### config.mk
export PLATFORM = ihp-sg13g2
export DESIGN_NAME = ps2_rx_fifo
export DESIGN_NICKNAME = d
export VERILOG_FILES = /design/src/rtl/ps2_rx_pkg.sv /design/src/rtl/ps2_rx_fifo_sync_fifo.sv /design/src/rtl/ps2_rx_fifo.sv
export SDC_FILE = /design/constraint.sdc
export NUM_CORES = 1
export LEC_CHECK = 0
export BUFFER_PORTS_ARGS = -buffer_cell sg13g2_buf_4
export CELL_PAD_IN_SITES_DETAIL_PLACEMENT = 1
export CELL_PAD_IN_SITES_GLOBAL_PLACEMENT = 2
export CORE_UTILIZATION = 30
export CTS_BUF_LIST = sg13g2_buf_16
export DETAILED_ROUTE_END_ITERATION = 10
export MAX_ROUTING_LAYER = Metal4
export PLACE_DENSITY_LB_ADDON = 0.1
export SETUP_SLACK_MARGIN = 0.2
export SLEW_MARGIN = 20
export SYNTH_ARGS = -nofsm -noshare
export SYNTH_HDL_FRONTEND = slang
export SYNTH_SLANG_ARGS = --single-unit
### constraint.sdc
create_clock -name clk -period 4.5 [get_ports clk]
set_clock_uncertainty 0.2 [all_clocks]
set_input_delay 0.45 -clock clk [delete_from_list [all_inputs] [get_ports clk]]
set_output_delay 0.45 -clock clk [all_outputs]
set_load 0.05 [all_outputs]
### src/rtl/ps2_rx_pkg.sv
// Shared types and helpers for the PS/2 receiver: parity modes, FSM states, frame length.
package ps2_rx_pkg;

   localparam int unsigned PAR_NONE = 0;
   localparam int unsigned PAR_ODD  = 1;
   localparam int unsigned PAR_EVEN = 2;

   typedef enum logic [1:0] {IDLE, DATA, PAR, STOP} rx_state_e;

   // Start + payload + optional parity + stop.
   function automatic int unsigned frame_bits(input int unsigned data_bits,
                                              input int unsigned parity_mode);
      return data_bits + ((parity_mode != PAR_NONE) ? 32'd3 : 32'd2);
   endfunction

endpackage

### src/rtl/ps2_rx_fifo_sync_fifo.sv
// First-word-fall-through synchronous FIFO with a registered head; level counts every stored entry.
module sync_fifo #(
   parameter int unsigned WIDTH = 10,
   parameter int unsigned DEPTH = 8
) (
   input  logic                     clk,
   input  logic                     rst_n,
   input  logic                     push,
   input  logic [WIDTH-1:0]         wdata,
   input  logic                     pop,
   output logic [WIDTH-1:0]         rdata,
   output logic                     full,
   output logic                     empty,
   output logic [$clog2(DEPTH):0]   level
);
   localparam int unsigned AW = $clog2(DEPTH);
   localparam int unsigned LW = AW + 1;

   logic [WIDTH-1:0] mem [DEPTH];
   logic [AW-1:0]    wptr, rptr, rptr_nxt_c;
   logic [LW-1:0]    lvl_nxt_c, lvl_after_pop_c;
   logic             do_push_c, do_pop_c;

   // A push into a full FIFO is accepted only when the head leaves on the same edge.
   assign do_pop_c        = pop & ~empty;
   assign do_push_c       = push & (~full | do_pop_c);
   assign rptr_nxt_c      = rptr + AW'(do_pop_c);
   assign lvl_after_pop_c = level - LW'(do_pop_c);
   assign lvl_nxt_c       = lvl_after_pop_c + LW'(do_push_c);

   always_ff @(posedge clk) begin
      if (do_push_c) mem[wptr] <= wdata;
   end

   always_ff @(posedge clk or negedge rst_n) begin
      if (!rst_n) begin
         wptr  <= '0;
         rptr  <= '0;
         level <= '0;
         full  <= 1'b0;
         empty <= 1'b1;
         rdata <= '0;
      end else begin
         if (do_push_c) wptr <= wptr + AW'(1);
         rptr  <= rptr_nxt_c;
         level <= lvl_nxt_c;
         full  <= (lvl_nxt_c == LW'(DEPTH));
         empty <= (lvl_after_pop_c == '0);
         if (lvl_after_pop_c != '0) rdata <= mem[rptr_nxt_c];
      end
   end

endmodule

### src/rtl/ps2_rx_fifo.sv
// PS/2-style receiver: sync + glitch filter, frame FSM with parity/stop/timeout checks, FWFT FIFO.
// Optional statistics counters are built when PS2_RX_STATS_EN is defined.
module ps2_rx_fifo
   import ps2_rx_pkg::*;
#(
   parameter int unsigned DATA_BITS      = 8,
   parameter int unsigned PARITY_MODE    = 1,
   parameter int unsigned FILTER_LEN     = 4,
   parameter int unsigned TIMEOUT_CYCLES = 2000,
   parameter int unsigned DEPTH          = 8
) (
   input  logic                   clk,
   input  logic                   reset_n,
   input  logic                   ps2_clk,
   input  logic                   ps2_dat,
   output logic [DATA_BITS-1:0]   out_data,
   output logic                   out_perr,
   output logic                   out_ferr,
   output logic                   out_valid,
   input  logic                   out_ready,
   output logic                   ovf,
   input  logic                   ovf_clr,
   output logic [$clog2(DEPTH):0] level
`ifdef PS2_RX_STATS_EN
   ,
   input  logic                   stats_clr,
   output logic [15:0]            stat_frames,
   output logic [15:0]            stat_perr,
   output logic [15:0]            stat_ferr
`endif
);
   localparam int unsigned FW = $clog2(FILTER_LEN);
   localparam int unsigned BW = $clog2(DATA_BITS + 1);
   localparam int unsigned TW = $clog2(TIMEOUT_CYCLES + 1);
   localparam int unsigned EW = DATA_BITS + 2;

   logic [1:0]           rst_sync;
   logic                 rst_n;
   logic [1:0]           clk_sync, dat_sync;
   logic [1:0]           raw_c, filt;
   logic [FW-1:0]        fcnt [2];
   logic                 fclk_q, strobe_c, sdat_c;
   rx_state_e            state;
   logic [BW-1:0]        bit_cnt;
   logic [DATA_BITS-1:0] shreg;
   logic                 perr_q, xr_c;
   logic [TW-1:0]        tmo_cnt;
   logic                 push_q, fifo_empty, fifo_full, drop_c;
   logic [EW-1:0]        push_data_q, fifo_rdata;

   // Asynchronous assert, synchronous release of the internal reset.
   always_ff @(posedge clk or negedge reset_n) begin
      if (!reset_n) rst_sync <= 2'b00;
      else          rst_sync <= {rst_sync[0], 1'b1};
   end
   assign rst_n = rst_sync[1];

   always_ff @(posedge clk or negedge rst_n) begin
      if (!rst_n) begin
         clk_sync <= 2'b11;
         dat_sync <= 2'b11;
      end else begin
         clk_sync <= {clk_sync[0], ps2_clk};
         dat_sync <= {dat_sync[0], ps2_dat};
      end
   end
   assign raw_c = {dat_sync[1], clk_sync[1]};

   // Filtered line flips only after FILTER_LEN consecutive opposite samples.
   always_ff @(posedge clk or negedge rst_n) begin
      if (!rst_n) begin
         filt    <= 2'b11;
         fcnt[0] <= '0;
         fcnt[1] <= '0;
      end else begin
         for (int i = 0; i < 2; i++) begin
            if (raw_c[i] == filt[i]) begin
               fcnt[i] <= '0;
            end else if (fcnt[i] == FW'(FILTER_LEN - 1)) begin
               filt[i] <= raw_c[i];
               fcnt[i] <= '0;
            end else begin
               fcnt[i] <= fcnt[i] + FW'(1);
            end
         end
      end
   end

   always_ff @(posedge clk or negedge rst_n) begin
      if (!rst_n) fclk_q <= 1'b1;
      else        fclk_q <= filt[0];
   end
   assign strobe_c = fclk_q & ~filt[0];
   assign sdat_c   = filt[1];
   assign xr_c     = (^shreg) ^ sdat_c;

   always_ff @(posedge clk or negedge rst_n) begin
      if (!rst_n) begin
         state       <= IDLE;
         bit_cnt     <= '0;
         shreg       <= '0;
         perr_q      <= 1'b0;
         tmo_cnt     <= '0;
         push_q      <= 1'b0;
         push_data_q <= '0;
      end else begin
         push_q <= 1'b0;
         if (state == IDLE) begin
            tmo_cnt <= '0;
            if (strobe_c && !sdat_c) begin
               state   <= DATA;
               bit_cnt <= '0;
               shreg   <= '0;
               perr_q  <= 1'b0;
            end
         end else if (strobe_c) begin
            tmo_cnt <= '0;
            case (state)
               DATA: begin
                  shreg   <= {sdat_c, shreg[DATA_BITS-1:1]};
                  bit_cnt <= bit_cnt + BW'(1);
                  if (bit_cnt == BW'(DATA_BITS - 1))
                     state <= (PARITY_MODE != PAR_NONE) ? PAR : STOP;
               end
               PAR: begin
                  perr_q <= (PARITY_MODE == PAR_EVEN) ? xr_c : ~xr_c;
                  state  <= STOP;
               end
               STOP: begin
                  push_q      <= 1'b1;
                  push_data_q <= {shreg, perr_q, ~sdat_c};
                  state       <= IDLE;
               end
               default: state <= IDLE;
            endcase
         end else if (tmo_cnt == TW'(TIMEOUT_CYCLES - 1)) begin
            // Line clock stalled mid-frame: flush what was shifted so far as a framing error.
            push_q      <= 1'b1;
            push_data_q <= {shreg, 1'b0, 1'b1};
            state       <= IDLE;
            tmo_cnt     <= '0;
         end else begin
            tmo_cnt <= tmo_cnt + TW'(1);
         end
      end
   end

   sync_fifo #(.WIDTH(EW), .DEPTH(DEPTH)) u_fifo (
      .clk   (clk),
      .rst_n (rst_n),
      .push  (push_q),
      .wdata (push_data_q),
      .pop   (out_ready),
      .rdata (fifo_rdata),
      .full  (fifo_full),
      .empty (fifo_empty),
      .level (level)
   );

   assign {out_data, out_perr, out_ferr} = fifo_rdata;
   assign out_valid = ~fifo_empty;
   assign drop_c    = push_q & fifo_full & ~(out_ready & out_valid);

   always_ff @(posedge clk or negedge rst_n) begin
      if (!rst_n)       ovf <= 1'b0;
      else if (drop_c)  ovf <= 1'b1;
      else if (ovf_clr) ovf <= 1'b0;
   end

`ifdef PS2_RX_STATS_EN
   always_ff @(posedge clk or negedge rst_n) begin
      if (!rst_n) begin
         stat_frames <= '0;
         stat_perr   <= '0;
         stat_ferr   <= '0;
      end else if (stats_clr) begin
         stat_frames <= '0;
         stat_perr   <= '0;
         stat_ferr   <= '0;
      end else if (push_q) begin
         if (stat_frames != 16'hFFFF) stat_frames <= stat_frames + 16'd1;
         if (push_data_q[1] && stat_perr != 16'hFFFF) stat_perr <= stat_perr + 16'd1;
         if (push_data_q[0] && stat_ferr != 16'hFFFF) stat_ferr <= stat_ferr + 16'd1;
      end
   end
`endif

endmodule

### ihp-sg13g2_excerpts/config.mk
# From ihp-sg13g2/config.mk (excerpt)
# The design's config.mk overrides what is set with ?=.
export DONT_USE_CELLS += \
sg13g2_lgcp_1 \
sg13g2_sighold \
sg13g2_slgcp_1 \
sg13g2_dfrbp_2
export IO_PLACER_V ?= Metal2
export IO_PLACER_H ?= Metal3
export MIN_ROUTING_LAYER    ?= Metal2
export MAX_ROUTING_LAYER    ?= Metal5
### ihp-sg13g2_excerpts/tech.lef
# From ihp-sg13g2/lef/sg13g2_tech.lef (excerpt)
LAYER Metal1
  TYPE ROUTING ;
  DIRECTION HORIZONTAL ;
  PITCH 0.42 ;
  WIDTH 0.16 ;
END Metal1
LAYER Metal2
  TYPE ROUTING ;
  DIRECTION VERTICAL ;
  PITCH 0.48 ;
  WIDTH 0.20 ;
END Metal2
LAYER Metal3
  TYPE ROUTING ;
  DIRECTION HORIZONTAL ;
  PITCH 0.42 ;
  WIDTH 0.20 ;
END Metal3
LAYER Metal4
  TYPE ROUTING ;
  DIRECTION VERTICAL ;
  PITCH 0.48 ;
  WIDTH 0.20 ;
END Metal4
LAYER Metal5
  TYPE ROUTING ;
  DIRECTION HORIZONTAL ;
  PITCH 0.42 ;
  WIDTH 0.20 ;
END Metal5
# From ihp-sg13g2/lef/sg13g2_stdcell.lef (excerpt)
SITE CoreSite
  CLASS CORE ;
  SIZE 0.48 BY 3.78 ;
END CoreSite
### ihp-sg13g2_excerpts/setRC.tcl
# From ihp-sg13g2/setRC.tcl (excerpt)
# kohm/um and pF/um, for estimates until the routed wires are extracted.
set_layer_rc -layer Metal2 -resistance 2.53519E-03 -capacitance 1.69121E-04
set_layer_rc -layer Metal3 -resistance 1.54329E-03 -capacitance 1.82832E-04
set_layer_rc -layer Metal4 -resistance 6.31424E-04 -capacitance 1.66454E-04
set_layer_rc -layer Metal5 -resistance 6.84051E-04 -capacitance 8.57431E-05
set_wire_rc -signal -resistance 2.07259E-03 -capacitance 1.73072E-04
set_wire_rc -clock -resistance 2.48603E-03 -capacitance 1.44812E-04
### ihp-sg13g2_excerpts/cells.lib
/* Parts of the Liberty data used for synthesis and timing (excerpt, values as in the source).
   Cells: for some kinds of gate, the type with the most total area after synthesis (run 1). Some
   cells of the worst setup path after synthesis (run 1) are included. Delay tables are given for
   some arcs of that path. Where several tables fit an arc's edges, the slowest sets its delay;
   tables that set no delay on this path are left out. Other cells, attributes and tables are
   omitted. */
/* ihp-sg13g2/lib/sg13g2_stdcell_typ_1p20V_25C.lib */
library (sg13g2_stdcell_typ_1p20V_25C) {
  delay_model : table_lookup;
  capacitive_load_unit (1,pf);
  leakage_power_unit : "1pW";
  time_unit : "1ns";
  voltage_unit : "1V";
  input_threshold_pct_fall : 50;
  input_threshold_pct_rise : 50;
  nom_temperature : 25;
  nom_voltage : 1.2;
  output_threshold_pct_fall : 50;
  output_threshold_pct_rise : 50;
  slew_lower_threshold_pct_fall : 20;
  slew_lower_threshold_pct_rise : 20;
  slew_upper_threshold_pct_fall : 80;
  slew_upper_threshold_pct_rise : 80;
  operating_conditions (sg13g2_stdcell_typ_1p20V_25C) {
    process : 1;
    temperature : 25;
    voltage : 1.2;
  }
  lu_table_template (TIMING_DELAY_7x7ds1) {
    variable_1 : input_net_transition;
    variable_2 : total_output_net_capacitance;
  }
  cell (sg13g2_buf_2) {
    area : 9.072;
    pin (X) {
      direction : "output";
      function : "A";
      timing () {
        related_pin : "A";
        timing_sense : positive_unate;
        timing_type : combinational;
        cell_rise (TIMING_DELAY_7x7ds1) {
          index_1 ("0.0186, 0.0966, 0.174, 0.3294, 0.6408, 1.263, 2.5074");
          index_2 ("0.001, 0.0468, 0.078, 0.1296, 0.216, 0.36, 0.6");
          values ( \
            "0.0560683, 0.126202, 0.169967, 0.241918, 0.362315, 0.562233, 0.895548", \
            "0.0935084, 0.164723, 0.20844, 0.280341, 0.400506, 0.601202, 0.934418", \
            "0.117733, 0.190429, 0.234213, 0.306203, 0.42641, 0.626761, 0.960431", \
            "0.152792, 0.229717, 0.272788, 0.344359, 0.46425, 0.664215, 0.997503", \
            "0.200937, 0.287749, 0.330368, 0.401223, 0.520785, 0.719891, 1.05289", \
            "0.26609, 0.368462, 0.411913, 0.48229, 0.601108, 0.800279, 1.13212", \
            "0.354724, 0.48041, 0.528316, 0.600564, 0.719995, 0.917843, 1.24889" \
          );
        }
      }
    }
    pin (A) {
      direction : "input";
      capacitance : 0.00261926;
    }
  }
  cell (sg13g2_dfrbpq_1) {
    area : 48.9888;
    cell_leakage_power : 510.516;
    pin (Q) {
      direction : "output";
      function : "IQ";
    }
    pin (CLK) {
      direction : "input";
      capacitance : 0.00276968;
    }
    pin (D) {
      direction : "input";
      capacitance : 0.00141962;
    }
    pin (RESET_B) {
      direction : "input";
      capacitance : 0.00508666;
    }
    ff (IQ,IQN) {
      clear : "RESET_B'";
      clocked_on : "CLK";
      next_state : "D";
    }
  }
  cell (sg13g2_mux4_1) {
    area : 38.1024;
    cell_leakage_power : 464.975;
    pin (X) {
      direction : "output";
      function : "(A0*(!S0*!S1))+(A1*(S0*!S1))+(A2*(!S0*S1))+(A3*(S0*S1))";
      timing () {
        related_pin : "S0";
        timing_sense : negative_unate;
        timing_type : combinational;
        when : "(A2 * !A3 * S1)";
        cell_fall (TIMING_DELAY_7x7ds1) {
          index_1 ("0.0186, 0.0966, 0.174, 0.3294, 0.6408, 1.263, 2.5074");
          index_2 ("0.001, 0.0234, 0.039, 0.0648, 0.108, 0.18, 0.3");
          values ( \
            "0.194835, 0.275779, 0.316005, 0.376246, 0.473544, 0.633285, 0.898353", \
            "0.234428, 0.315231, 0.355565, 0.416041, 0.513167, 0.672991, 0.938279", \
            "0.259685, 0.3404, 0.380296, 0.440952, 0.538142, 0.697789, 0.963171", \
            "0.296848, 0.377372, 0.417106, 0.477745, 0.574825, 0.734406, 0.999884", \
            "0.352369, 0.433161, 0.472763, 0.533236, 0.630368, 0.789764, 1.05485", \
            "0.432988, 0.514317, 0.554269, 0.61458, 0.711835, 0.871289, 1.13639", \
            "0.545097, 0.628162, 0.66899, 0.729649, 0.827378, 0.987331, 1.25271" \
          );
        }
      }
    }
    pin (A0) {
      direction : "input";
      capacitance : 0.0027824;
    }
    pin (A1) {
      direction : "input";
      capacitance : 0.00275974;
    }
    pin (A2) {
      direction : "input";
      capacitance : 0.00278105;
    }
    pin (A3) {
      direction : "input";
      capacitance : 0.00284281;
    }
    pin (S0) {
      direction : "input";
      capacitance : 0.00824878;
    }
    pin (S1) {
      direction : "input";
      capacitance : 0.00501805;
    }
  }
  cell (sg13g2_nand2_1) {
    area : 7.2576;
    pin (Y) {
      direction : "output";
      function : "!(A*B)";
      timing () {
        related_pin : "A";
        timing_sense : negative_unate;
        timing_type : combinational;
        cell_rise (TIMING_DELAY_7x7ds1) {
          index_1 ("0.0186, 0.0966, 0.174, 0.3294, 0.6408, 1.263, 2.5074");
          index_2 ("0.001, 0.0234, 0.039, 0.0648, 0.108, 0.18, 0.3");
          values ( \
            "0.022718, 0.0868603, 0.130096, 0.20142, 0.320847, 0.520133, 0.85146", \
            "0.0437056, 0.129513, 0.174291, 0.246105, 0.365471, 0.565524, 0.89649", \
            "0.0541793, 0.163308, 0.213434, 0.287968, 0.407899, 0.606988, 0.938816", \
            "0.0673349, 0.215685, 0.278617, 0.36541, 0.493274, 0.695091, 1.0268", \
            "0.0822709, 0.29173, 0.37664, 0.49014, 0.644312, 0.865312, 1.20561", \
            "0.0964593, 0.388683, 0.511224, 0.665425, 0.871485, 1.1448, 1.53076", \
            "0.10454, 0.507495, 0.681373, 0.905076, 1.19194, 1.56387, 2.05647" \
          );
        }
      }
    }
    pin (A) {
      direction : "input";
      capacitance : 0.00288593;
    }
    pin (B) {
      direction : "input";
      capacitance : 0.00297812;
    }
  }
  cell (sg13g2_xnor2_1) {
    area : 14.5152;
    cell_leakage_power : 194.767;
    pin (Y) {
      direction : "output";
      function : "!(A^B)";
    }
    pin (A) {
      direction : "input";
      capacitance : 0.00562179;
    }
    pin (B) {
      direction : "input";
      capacitance : 0.00508831;
    }
  }
}
; Word-level counts from Yosys, hierarchy flattened
; Memories as Yosys holds them, arrays and structs flattened. A register that Yosys moved wholly into a read port is not among the register bits.
; Index checks and enable logic that the tools add are counted.
[op_classes]
muxes = 36
n_reduce_logical = 19
div_mod_pow = 0
n_addsub = 8
bitwise = 16
magnitude_cmp = 0
n_eq_ne = 13
shifts = 0
multipliers = 0
[op_table]
columns = op, n
row1 = two-way mux 11 bit, 3
row2 = two-way mux 8 bit, 4
row3 = two-way mux 10 bit, 3
row4 = two-way mux 2 bit, 9
row5 = two-way mux 4 bit, 4
row6 = two-way mux 1 bit, 12
row7 = AND reduction 3 bit, 4
row8 = adder 11 x 1 -> 11 bit (second input constant), 1
row9 = equality test 11 bit (second input constant), 1
row10 = nonzero test 2 bit, 5
row11 = NOT 1 bit, 9
row12 = equality test 2 bit (second input constant), 4
row13 = XOR reduction 8 bit, 1
row14 = AND 1 bit, 5
row15 = adder 2 x 1 -> 2 bit (second input constant), 2
row16 = adder 4 x 1 -> 4 bit, 1
row17 = adder 4 x 1 -> 4 bit (second input constant), 1
row18 = equality test 4 x 3 -> 1 bit (second input constant), 1
row19 = equality test 4 bit (second input constant), 1
row20 = logical NOT 4 bit, 1
row21 = != test 2 x 1 -> 1 bit (second input constant), 2
row22 = != test 4 bit (second input constant), 1
row23 = one-hot mux 2 bit (2 select lines), 1
row24 = AND reduction 2 bit, 2
row25 = 12 further kinds, 14
[word_totals]
elab_cells = 114
out_inout_bits = 16
n_memories = 1
register_bits = 63
latch_bits = 0
input_bits = 6
rom_bits = 0
mem_bits_rw = 80
[mem_list]
columns = name, words, word_bits, read_ports, rd_ports_with_merged_regs, wr, line
row1 = u_fifo.mem, 8, 10, 1, 1, 1, ps2_rx_fifo_sync_fifo.sv:19  ; logic [WIDTH-1:0] mem [DEPTH];

; Longest topological paths before layout
; Gate-level depths: netlist (run 1).
[depth]
ltp_word = 6
ltp_mapped = 7
mapped_depth_nobuf = 5

; By module
; A second synthesis (run 1) with hierarchy kept.
[hier_totals]
cells_unflattened = 630
area_unflattened_um2 = 13141.5
[by_module_without_submodules]
columns = module, seq_area_each_um2, cells_per_inst, instances, area_per_inst_um2
row1 = sync_fifo, 4996.9, 429, 1, 9119.1
row2 = ps2_rx_fifo, 2498.4, 201, 1, 4022.4

; Worst setup path after synthesis (run 1)
; No wires, ideal clock.
[synth_path]
kind = input port to flip-flop
startpoint = in out_ready
endpoint = reg u_fifo.rdata[3] (read register of u_fifo.mem)
t_arrival_ns = 1.437
setup_slack_ns = 2.739
required_ns = 4.177
cell_stages = 6
n_path_buf = 2
path_cell_list = nand2_1 -> buf_2 -> buf_2 -> mux4_1 -> mux4_1 -> mux2_1
[synth_between]
elab_chain_len = 3
word_cells_on_any_way = 4
cone_classes = add/sub: 2 / bitwise: 1 / reduce/logical: 1
[synth_rtl]
columns = item, line
row1 = "start, declared", ps2_rx_fifo.sv:20  ; input logic out_ready,
row2 = AND 1 bit *, ps2_rx_fifo_sync_fifo.sv:25  ; assign do_pop_c = pop & ~empty;
row3 = subtractor 4 x 1 -> 4 bit, ps2_rx_fifo_sync_fifo.sv:28  ; assign lvl_after_pop_c = level - LW'(do_pop_c);
row4 = nonzero test 4 bit, ps2_rx_fifo_sync_fifo.sv:49  ; if (lvl_after_pop_c != '0) rdata <= mem[rptr_nxt_c];
row5 = "end, declared", ps2_rx_fifo_sync_fifo.sv:11  ; output logic [WIDTH-1:0] rdata,
; Mark *: on every way between the ends. The rest lies on a longest branch, timed or not.
; A chain may end at the register's enable or synchronous reset.

; Final worst setup path (run 1)
[layout_path]
startpoint = in out_ready
endpoint = reg u_fifo.rdata[7] (read register of u_fifo.mem)
; Same word-level chain as after synthesis.

; Use of the excerpt's cells after synthesis (run 1)
[synth_cell_usage]
columns = lib_cell, n, total_area_um2
row1 = dfrbpq_1, 153, 7495.3
row2 = mux4_1, 50, 1905.1
row3 = xnor2_1, 25, 362.9
row4 = nand2_1, 33, 239.5
row5 = buf_2, 12, 108.9
row6 = other types (26), 258, 3213.2
row7 = total, 531, 13324.9

; Cell delays on the worst setup path before layout (run 1)
; No wires, ideal clock.
[synth_path_start]
kind = input port to flip-flop
port_arrival_ns = 0.4500
[synth_arcs]
columns = lib_cell, pins, edge_in_out, input_slew_ns, load_pF, arc_delay_ns
row1 = nand2_1, A->Y, fall->rise, 0.0000, 0.0027, 0.0221
row2 = buf_2, A->X, rise->rise, 0.0535, 0.0535, 0.1528
row3 = buf_2, A->X, rise->rise, 0.1178, 0.0983, 0.2438
row4 = mux4_1, S0->X, rise->fall, 0.2084, 0.0027, 0.2742
row5 = mux4_1, A2->X, fall->fall, 0.0404, 0.0028, 0.1855
row6 = mux2_1, A1->X, fall->fall, 0.0441, 0.0014, 0.1088
[synth_capture]
t_arrival_ns = 1.4371
required_ns = 4.1766
setup_slack_ns = 2.7395

==> results of run 1 <==
power by group:
| group | switching, mW | internal (mW) |
|---|---|---|
| Sequential | 0.118 | 2.08 |
| Combinational | 0.348 | 0.493 |
| Clock | 0.561 | 1.58 |
| Total | 1.03 | 4.15 |
kinds of logic (layout without fill, tap and decap cells):
family          after synthesis  in the layout
other cells                   1             81
buf+inv                      61            143
compound gates               29             29
simple gates                105            105
xor+xnor                     33             33
mux                         149            149
flops                       153            153
per-layer routing:
layer	track usage, %	vias up	share of wire [%]
Metal1	-	2333	-
Metal2	12.7	2005	52
Metal3	9.10	35	47
Metal4	0	0	1.1
Metal5	-	-	0
flip-flops by register name (all words and copies together), names as in the netlist, 3 cells and up:
| register | cells |
|---|---|
| bit_cnt | 4 |
| push_data_q | 10 |
| u_fifo.wptr | 3 |
| u_fifo.level | 4 |
| u_fifo.mem | 80 |
| tmo_cnt | 11 |
| u_fifo.rptr | 3 |
| fcnt | 4 |
| u_fifo.rdata | 10 |
| shreg | 8 |
final cells by class:
| type | count | share of cell area [%] |
|---|---|---|
| Clock buffer | 49 | 13.5 |
| Multi-Input combinational cell | 316 | 32.5 |
| Sequential cell | 153 | 45.5 |
| Tie cell | 81 | 3.57 |
| Clock inverter | 7 | 0.231 |
| Timing Repair Buffer | 73 | 4.30 |
| Inverter | 14 | 0.462 |
worst reg2reg max path, stage delays in order, from the launching register on:
cell and delay, ns:
dfrbpq_1 0.18, nand2_1 0.09, buf_1 0.27, buf_1 0.33, buf_1 0.39, mux4_1 0.32
mux4_1 0.20, mux2_1 0.11
cells in the mapped netlist (all sizes together):
cell	count	share of area (%)
xor2	8	0.87
inv	14	0.57
nand3	12	0.82
nand3b	2	0.19
nand4	5	0.41
tiehi	1	0.054
nand2	33	1.8
mux4	50	14
mux2	99	13
and2	3	0.20
nor2	24	1.3
or2	4	0.27
nand2b	7	0.48
a22oi	2	0.16
nor3	7	0.53
a221oi	1	0.11
xnor2	25	2.7
or4	1	0.11
a21o	3	0.29
buf	47	2.9
dfrbpq	153	56
a21oi	2	0.18
nor2b	2	0.14
o21ai	21	1.4
and3	2	0.19
nor4	3	0.25
repair_timing:
action                                 in CTS  in global routing
resized for setup                           0                  0
endpoints found under the hold margin       3                  0
hold buffers                                3                  0
worst paths after layout:
path / from / to / slack, ns
setup / recovery: out_ready / u_fifo.rdata[7]$_DFFE_PN0P_ / 2.27
hold / removal: filt[0]$_DFFE_PN1P_ / fclk_q$_DFF_PN1_ / 0.05
setup reg to reg: u_fifo.empty$_DFF_PN1_ / u_fifo.rdata[7]$_DFFE_PN0P_ / 2.30
hold reg to reg: filt[0]$_DFFE_PN1P_ / fclk_q$_DFF_PN1_ / 0.05
max in group asynchronous: rst_sync[1]$_DFF_PN0_ / shreg[5]$_DFFE_PN0P_ / 3.09
min in group asynchronous: reset_n / rst_sync[0]$_DFF_PN0_ / 0.14
stage by stage:
| stage | cell area, sq um | power, mW | instances | utilization [%] |
|---|---|---|---|---|
| 2_1_floorplan | 13900 | 2.88 | 611 | - |
| 3_3_place_gp | 14200 | 3.05 | 634 | 32.4 |
| 3_5_place_dp | 14200 | 3.06 | 634 | 32.4 |
| 4_1_cts | 16500 | 5.23 | 693 | 37.7 |
| 5_1_grt | 16500 | 5.36 | 693 | 37.7 |
| 6_report | 16500 | 5.18 | 693 | 37.7 |
==> qor.csv, run 1 <==
metric,value,unit
status,"finished, violations left",
failing checks,fanout limit,
initial antenna violation count,0,
DIE WIDTH,246,microns
Mapped Area,13300,sq um
first-pass GRT wire length,36900,microns
max-cap violation count,0,
sequential share of the synthesized area,56.3,%
YS warnings,1,
PD cells,314,nW/um^2
Core Box Area,43700,sq um
pin count of the biggest net entering global routing,17,
slew of the pin with the lowest slew margin,0.831,ns
Layout Nets,694,
register area,7500,sq um
"commonest non-fill, non-tap cell in the layout",dfrbpq_1,
Multi-input gate area,5360,sq um
H-tree depth,5,
Leakage,1780,nW
setup ws final,2.27,ns
Initial DRT Pass Iterations,4,
Simple-Gate Fraction of Synth Area,6.69,%
Worst Hold Depth,0,
fin crit period,2.23,ns
post-synthesis compound-gate area fraction,2.16,%
Syn Area/Cell,25.1,sq um
TAP cells,0,
Unique masters post-synth,31,
drt wl/cell,34.0,microns
post-route ant nets,0,
IO buf count,21,
row count,55,
slowest stage cell on the critical path,buf_1,
Worst slew margin,66.8,%
clk buf depth,3,
highest clock rate,449,MHz
CTS tree,done,
Reg2Reg Depth,7,
WP data required,4.47,ns
largest family of logic cells by synthesized area,multiplexers,
Inserted Diodes,0,
total congestion overflow,0,
CP most frequent cell,buf_1,
WL Metal2,12300,microns
maximum vdd drop,3.16,mV
crit path launch type,primary input,
Worst setup EP type,flop,
post-DR vias/cell,6.31,
post-DP HPWL,16800,microns
Hold Fails Final Rpt,0,
GRT Overall Usage,7.43,%
Tcrit/Tclk final,49.5,%
share of cells above drive strength 1,10.4,%
GP Congestion,0.553,
via count,4373,
Metal3 Wirelength,11000,microns
vias in the first global route,4996,
post-synthesis register bit count,153,
routed wl Metal4,252,microns
crit path max fanout,8,
Root Driver,buf_16,
Initial Utilization,30.5,%
number of DRC markers in iteration 0,162,
xor-xnor portion of the synthesized cell area,3.59,%
max-slew violations,0,
Post-CTS Setup Inserts,0,
Mapped Cells,531,
unrepaired setup endpoints after global routing,no,
HP Class,flop to flop,
"commonest non-fill, non-tap cells in the layout","153 x dfrbpq_1, 99 x mux2_1, 81 x tiehi, 50 x mux4_1",
TritonCTS buffer count,49,
crit-path cells,"buf_4, nand2_1, buf_1, buf_1, buf_1, mux4_1, mux4_1, mux2_1",
crit path DAT,2.19,ns
mux cell area share after synthesis,27.8,%
Worst-path clk slew,0.02,ns
crit-path max cell delay,0.38,ns
CP top delay family,buffers and inverters,
CP Depth,8,
Worst Path Buf+Inv,4,
hold slack,0.0474,ns
Area Growth Syn to Fin,23.7,%
Chip Height,246,microns
layout filler cell count,2775,
worst skew pair latency,0.29,ns
routed wire length,23600,microns
setup_tns,0,ns
worst setup path class,primary input to flop,
Residual DRC,0,
post-place setup slack,1.99,ns
# clock sinks,153,
I/O pin count,22,
die area,60400,sq um
final setup fails,0,
max-fanout violation count,1,
(Power assumes the default switching activity.)
==> run 2, diff against run 1 <==
ABC_AREA = 1   (was default)
clock period = 1.9 ns   (was 4.5 ns; I/O delays follow)
==> run 2 against run 1 <==
The run still ends with fanout limit unresolved. Non-clock buffer count rose by 43. Via count rose by 25%. Highest routed layer unchanged. Clock power rose by 140%. Largest cell class unchanged. Hold slack got worse by 0.0085 ns. Largest power group unchanged. Total power rose to 2.7 times the previous value. Synthesized area fell by 3.1%. Flip-flop and latch count did not move. Design area rose by 0.45%. Sequential share of layout area fell by 0.19 points. Critical path type is now flop to flop.
==> qor.csv, run 2 <==
metric,value,unit,change
number of DRC markers in iteration 0,171,,was 162
TAP cells,0,,unchanged
highest clock rate,619,MHz,
pin count of the biggest net entering global routing,17,,unchanged
WP data required,1.85,ns,was 4.47 ns
first-pass GRT wire length,41700,microns,was 36900 microns
WL Metal2,14100,microns,was 12300 microns
crit-path max cell delay,0.34,ns,was 0.38 ns
initial antenna violation count,0,,unchanged
GRT Overall Usage,8.58,%,was 7.43%
post-synthesis compound-gate area fraction,8.05,%,was 2.16%
Worst-path clk slew,0.02,ns,about the same
hold slack,0.0389,ns,was 0.0474 ns
max-fanout violation count,1,,unchanged
mux cell area share after synthesis,0.141,%,was 27.8%
DIE WIDTH,242,microns,was 246 microns
share of cells above drive strength 1,15.1,%,was 10.4%
worst setup path class,flop to flop,,was primary input to flop
# clock sinks,153,,unchanged
Initial Utilization,30.6,%,was 30.5%
unrepaired setup endpoints after global routing,yes,,was no
"commonest non-fill, non-tap cells in the layout","152 x dfrbpq_1, 137 x nand2_1, 106 x o21ai_1, 94 x nand3_1, 81 x tiehi",,"was 153 x dfrbpq_1, 99 x mux2_1, 81 x tiehi, 50 x mux4_1"
final setup fails,0,,unchanged
Syn Area/Cell,17.1,sq um,was 25.1 sq um
r2r endpoint,u_fifo.mem[0][8]$_DFFE_PP_,,was u_fifo.rdata[7]$_DFFE_PN0P_
worst skew pair latency,0.29,ns,about the same
combinational cell fraction of total power,23.7,%,was 16.2%
Reg2Reg Depth,7,,unchanged
Area Growth Syn to Fin,28.3,%,was 23.7%
routed wire length,26400,microns,was 23600 microns
setup_tns,0,ns,unchanged
Simple-Gate Fraction of Synth Area,25.7,%,was 6.69%
sequential share of power,40.1,%,was 42.4%
maximum vdd drop,11.9,mV,was 3.16 mV
routed wl Metal4,110,microns,was 252 microns
GP Congestion,0.539,,was 0.553
clk buf depth,3,,unchanged
via count,5478,,was 4373
crit-path cells,"nand2_2, a21oi_2, inv_2, nor2_2, nand2_1, buf_4, o21ai_1",,"was buf_4, nand2_1, buf_1, buf_1, buf_1, mux4_1, mux4_1, mux2_1"
status,"finished, violations left",,unchanged
die area,58800,sq um,was 60400 sq um
Leakage,1640,nW,was 1780 nW
post-DR vias/cell,5.64,,was 6.31
crit path launch type,flop,,was primary input
post-synthesis register bit count,153,,unchanged
Tcrit/Tclk final,85.0,%,
max-slew violations,0,,unchanged
synth cell count leaders,"153 x dfrbpq_1, 139 x nand2_1, 106 x o21ai_1, 94 x nand3_1, 55 x inv_1",,"was 153 x dfrbpq_1, 99 x mux2_1, 50 x mux4_1, 33 x buf_1, 33 x nand2_1"
slew of the pin with the lowest slew margin,0.386,ns,was 0.831 ns
Setup crit start,u_fifo.empty$_DFF_PN1_,,was out_ready
layout filler cell count,2899,,was 2775
"area leader, netlist",dfrbpq_1,,unchanged
Unique masters post-synth,28,,was 31
Worst setup EP type,flop,,unchanged
Largest Register,u_fifo.mem,,unchanged
Hold Fails Final Rpt,0,,unchanged
Worst Hold Depth,0,,unchanged
max-cap violation count,0,,unchanged
row count,54,,was 55
IO buf count,21,,unchanged
Worst slew margin,84.6,%,was 66.8%
Core Box Area,42200,sq um,was 43700 sq um
max reg flops,80,,unchanged
sequential share of the synthesized area,58.1,%,was 56.3%
PD cells,851,nW/um^2,was 314 nW/um^2
xor-xnor portion of the synthesized cell area,2.47,%,was 3.59%
CTS tree,done,,unchanged
crit path DAT,1.57,ns,was 2.19 ns
"Top FF cell, synth",dfrbpq_1,,unchanged
Residual DRC,0,,unchanged
post-route ant nets,0,,unchanged
"commonest non-fill, non-tap cell in the layout",dfrbpq_1,,unchanged
Pint,10.4,mW,was 4.15 mW
crit path max fanout,8,,unchanged
TritonCTS buffer count,49,,unchanged
HP Class,flop to flop,,unchanged
Top Registers,"u_fifo.mem: 80 flops, tmo_cnt: 11 flops",,unchanged
fin crit period,1.62,ns,
most common cell in the netlist,dfrbpq_1,,unchanged
CP Depth,7,,was 8
P_sw,3.73,mW,was 1.03 mW
fin cells,971,,was 693
YS warnings,1,,unchanged
Inst Count DP,898,,was 634
Inserted Diodes,0,,unchanged
H-tree depth,5,,unchanged
Layout Nets,971,,was 694
largest family of logic cells by synthesized area,simple AND/OR/NAND/NOR gates,,was multiplexers
Mapped Cells,756,,was 531
Metal3 Wirelength,12200,microns,was 11000 microns
vias in the first global route,6124,,was 4996
Mapped Area,12900,sq um,was 13300 sq um
Critical Path Sink,u_fifo.mem[0][8]$_DFFE_PP_,,was u_fifo.rdata[7]$_DFFE_PN0P_
part of the power in the clock network,36.1,%,was 41.4%
slowest stage cell on the critical path,nand2_1,,was buf_1
Initial DRT Pass Iterations,4,,unchanged
Chip Height,242,microns,was 246 microns
switching share of power,26.5,%,was 19.8%
post-DP HPWL,19500,microns,was 16800 microns
failing checks,fanout limit,,unchanged
CP top delay family,simple AND/OR/NAND/NOR gates,,was buffers and inverters
drt wl/cell,27.2,microns,was 34.0 microns
Worst Path Buf+Inv,2,,was 4
I/O pin count,22,,unchanged
total congestion overflow,0,,unchanged
reg2reg setup slack,0.28,ns,was 2.30 ns
Yosys top cell area share,58.1,%,was 56.3%
"top cells by area, synth","dfrbpq_1 58%, nand2_1 7.8%, o21ai_1 7.4%",,"was dfrbpq_1 56%, mux4_1 14%, mux2_1 13%"
Root Driver,buf_16,,unchanged
reg2reg start,u_fifo.empty$_DFF_PN1_,,unchanged
-- run 2: cell count changes after synthesis, sizes merged, moves of 10 or more --
cell    delta
mux2      -98
nand2b    +44
nand3     +82
nor3      +10
inv       +46
nand3b    +19
o21ai     +85
mux4      -50
nand2    +112
-- run 2: cell families after synthesis --
group / after synthesis
other cells: 1
xor+xnor: 22
flops: 153
simple gates: 367
mux: 1
buf+inv: 98
compound gates: 114
-- run 2: metal layers --
metal	track usage (%)	share of wire [%]
Metal4	0.0223	0.42
Metal2	14.7	53
Metal3	10.5	46
Metal5	-	0
-- run 2: stage by stage --
stage | worst slack, ns | cell area, sq um | utilization, % | total power, mW
final | 0.285 | 16600 | 39.2 | 14.1
after global placement | 0.146 | 14100 | 33.3 | 8.92
after floorplan | 0.405 | 13500 | - | 7.93
after detailed placement | 0.125 | 14100 | 33.3 | 8.98
after global routing | 0.114 | 16600 | 39.2 | 14.8
after CTS | 0.183 | 16500 | 39.0 | 14.2
-- run 2: worst min path at each step --
stage / start / to / slack (ns)
floorplan: rst_sync[0]$_DFF_PN0_ / rst_sync[1]$_DFF_PN0_ / -0.02
global placement: clk_sync[0]$_DFF_PN1_ / clk_sync[1]$_DFF_PN1_ / -0.02
detailed placement: clk_sync[0]$_DFF_PN1_ / clk_sync[1]$_DFF_PN1_ / -0.02
CTS: out_ready / u_fifo.wptr[0]$_DFFE_PN0P_ / 0.04
global route: filt[0]$_DFFE_PN1P_ / fclk_q$_DFF_PN1_ / 0.06
finish: filt[0]$_DFFE_PN1P_ / fclk_q$_DFF_PN1_ / 0.04
-- run 2: layout make-up --
type,instances,area (sq um),share of cell area [%]
clock inverter,8,43.5,0.263
tie,81,588,3.55
clock buffer,49,2220,13.4
multi-input combinational,504,4700,28.3
timing repair buffer,116,1180,7.13
sequential,153,7500,45.3
inverter,60,336,2.03
-- run 2: power by group through the flow --
stage               logic [mW]  clock network (mW)  registers [mW]
floorplan                 2.09                   0            5.85
global placement          3.24                   0            5.68
detailed placement        3.29                   0            5.70
CTS                       3.33                5.15            5.67
global route              3.79                5.32            5.72
finish                    3.35                5.09            5.66
-- run 2: timing repair --
item / CTS / global route
pin swaps: 0 / 7
setup buffers: 0 / 9
endpoints found under the setup margin: 14 / 50
hold endpoints to repair: 8 / 0
resized for setup: 1 / 12
hold buffers: 7 / 0
-- run 2: worst register-to-register path, delay by kind of cell (launching register included) --
family                 cells  stage delay, ns
AOI/OAI and AO/OA          2            0.26
buffers and inverters      2            0.30
DFF                        1            0.19
and+or+nand+nor            3            0.54
==> run 3, diff against run 2 <==
CORE_UTILIZATION = 38   (was 30)
==> run 3 against run 2 <==
The flow still finishes with violations (fanout limit). Design area down 0.50%. Critical path type unchanged. Critical path depth grew 2. Routed wire length decreased by 3.1%. Die area fell by 18%. Sequential power barely moved. Hold slack got worse by 0.0033 ns. Critical endpoint is now u_fifo.rdata[6]$_DFFE_PN0P_.
==> qor.csv, run 3 (synthesized netlist as in run 2, its figures left out) <==
metric,value,unit,change
status,"finished, violations left",,unchanged
failing checks,fanout limit,,unchanged
Top Registers,"u_fifo.mem: 80 flops, tmo_cnt: 11 flops",,unchanged
crit path DAT,1.56,ns,was 1.57 ns
Overall Power,14.0,mW,was 14.1 mW
"Core Util, Final",49.4,%,was 39.2%
max-cap violation count,0,,unchanged
DIE WIDTH,219,microns,was 242 microns
GP Congestion,0.538,,was 0.539
I/O pin count,22,,unchanged
first-pass GRT wire length,41000,microns,was 41700 microns
sequential share of power,40.4,%,was 40.1%
die area,48100,sq um,was 58800 sq um
initial antenna violation count,0,,unchanged
maximum vdd drop,15.4,mV,was 11.9 mV
fin crit period,1.59,ns,was 1.62 ns
crit-path cells,"nand2_2, xnor2_1, buf_1, buf_1, buf_1, nand3_1, nand3_1, nand3_1, nand2_1",,"was nand2_2, a21oi_2, inv_2, nor2_2, nand2_1, buf_4, o21ai_1"
post-DR vias/cell,5.79,,was 5.64
CP top delay family,buffers and inverters,,was simple AND/OR/NAND/NOR gates
setup_tns,0,ns,unchanged
Inst Count DP,890,,was 898
H-tree depth,5,,unchanged
crit-path max cell delay,0.19,ns,was 0.34 ns
routed wire length,25600,microns,was 26400 microns
number of DRC markers in iteration 0,184,,was 171
post-place setup slack,0.122,ns,was 0.125 ns
Area Growth Syn to Fin,27.7,%,was 28.3%
max reg flops,80,,unchanged
"commonest non-fill, non-tap cell in the layout",dfrbpq_1,,unchanged
Post-DP Area,14000,sq um,was 14100 sq um
TAP cells,0,,unchanged
total congestion overflow,0,,unchanged
Residual DRC,0,,unchanged
Initial Utilization,38.7,%,was 30.6%
share of cells above drive strength 1,15.7,%,was 15.1%
TritonCTS buffer count,49,,unchanged
GRT Overall Usage,10.2,%,was 8.58%
hold slack,0.0356,ns,was 0.0389 ns
Largest Register,u_fifo.mem,,unchanged
vias in the first global route,6092,,was 6124
post-route ant nets,0,,unchanged
pin count of the biggest net entering global routing,17,,unchanged
register area,7500,sq um,unchanged
highest clock rate,628,MHz,was 619 MHz
fin cells,960,,was 971
clk buf depth,3,,unchanged
post-DP HPWL,18900,microns,was 19500 microns
WP data required,1.87,ns,was 1.85 ns
switching share of power,26.2,%,was 26.5%
drt wl/cell,26.6,microns,was 27.2 microns
max-slew violations,0,,unchanged
worst skew pair latency,0.29,ns,about the same
unrepaired setup endpoints after global routing,yes,,unchanged
"commonest non-fill, non-tap cells in the layout","152 x dfrbpq_1, 133 x nand2_1, 106 x o21ai_1, 94 x nand3_1, 81 x tiehi",,"was 152 x dfrbpq_1, 137 x nand2_1, 106 x o21ai_1, 94 x nand3_1, 81 x tiehi"
row count,48,,was 54
Worst-path clk slew,0.02,ns,about the same
Hold Fails Final Rpt,0,,unchanged
Pint,10.4,mW,about the same
Leakage,1090,nW,was 1640 nW
Worst Path Buf+Inv,3,,was 2
via count,5560,,was 5478
Root Driver,buf_16,,unchanged
Initial DRT Pass Iterations,4,,unchanged
Layout Nets,960,,was 971
Inserted Diodes,0,,unchanged
final instance area,16500,sq um,was 16600 sq um
final setup fails,0,,unchanged
PD cells,852,nW/um^2,was 851 nW/um^2
layout filler cell count,2192,,was 2899
crit path max fanout,8,,unchanged
Tcrit/Tclk final,83.8,%,was 85.0%
setup ws final,0.307,ns,was 0.285 ns
slew of the pin with the lowest slew margin,0.260,ns,was 0.386 ns
slowest stage cell on the critical path,dfrbpq_1,,was nand2_1
IO buf count,21,,unchanged
# clock sinks,153,,unchanged
Multi-input gate area,4710,sq um,was 4700 sq um
HP Class,primary input to flop,,was flop to flop
P_sw,3.68,mW,was 3.73 mW
worst setup path class,flop to flop,,unchanged
max-fanout violation count,1,,unchanged
combinational cell fraction of total power,23.4,%,was 23.7%
Core Box Area,33400,sq um,was 42200 sq um
part of the power in the clock network,36.2,%,was 36.1%
Worst slew margin,89.6,%,was 84.6%
Worst setup EP type,flop,,unchanged
crit path launch type,flop,,unchanged
CTS tree,done,,unchanged
Chip Height,219,microns,was 242 microns
[run 3: path summary, 6_finish.rpt]
path	start	endpoint	slack [ns]	cells after the start
min reg2reg	filt[0]$_DFFE_PN1P_	fclk_q$_DFF_PN1_	0.05	0
min	out_ready	u_fifo.wptr[0]$_DFFE_PN0P_	0.04	4
max reg2reg	u_fifo.empty$_DFF_PN1_	u_fifo.rdata[6]$_DFFE_PN0P_	0.31	9
min in group asynchronous	rst_sync[1]$_DFF_PN0_	u_fifo.wptr[1]$_DFFE_PN0P_	0.18	0
max in group asynchronous	rst_sync[1]$_DFF_PN0_	u_fifo.rdata[7]$_DFFE_PN0P_	0.80	2
max	u_fifo.empty$_DFF_PN1_	u_fifo.rdata[6]$_DFFE_PN0P_	0.31	9
[run 3: metal layers]
layer	up-vias	global-route usage [%]	routed length, microns
Metal1	2928	-	-
Metal2	2603	18.5	14100
Metal3	29	11.5	11300
Metal4	0	0.146	193
Metal5	-	-	0
[run 3: power groups by stage]
| stage | clock (mW) | combinational [mW] | sequential (mW) |
|---|---|---|---|
| floorplan | 0 | 2.09 | 5.85 |
| global placement | 0 | 3.13 | 5.70 |
| detailed placement | 0 | 3.20 | 5.71 |
| CTS | 5.14 | 3.27 | 5.69 |
| global route | 5.30 | 3.69 | 5.74 |
| finish | 5.09 | 3.28 | 5.67 |
[run 3: worst register-to-register path, delay by kind of cell, from the launching register on]
kind / cells / stage delay [ns]
flip-flops: 1 / 0.19
buffers and inverters: 3 / 0.50
XOR/XNOR: 1 / 0.13
AND/OR/NAND/NOR: 5 / 0.44
[run 3: final cells by class]
class,count,share of cell area (%)
inverter,60,2.04
sequential,153,45.5
clock buffer,49,13.5
multi-input combinational,504,28.6
timing repair buffer,105,6.57
clock inverter,8,0.264
tie,81,3.57
[run 3: timing repair]
action	4_1_cts	5_1_grt
resized for setup	2	13
pin swaps	1	1
hold buffers	7	0
hold endpoints to repair	8	0
endpoints found under the setup margin	13	29
setup buffers	4	2
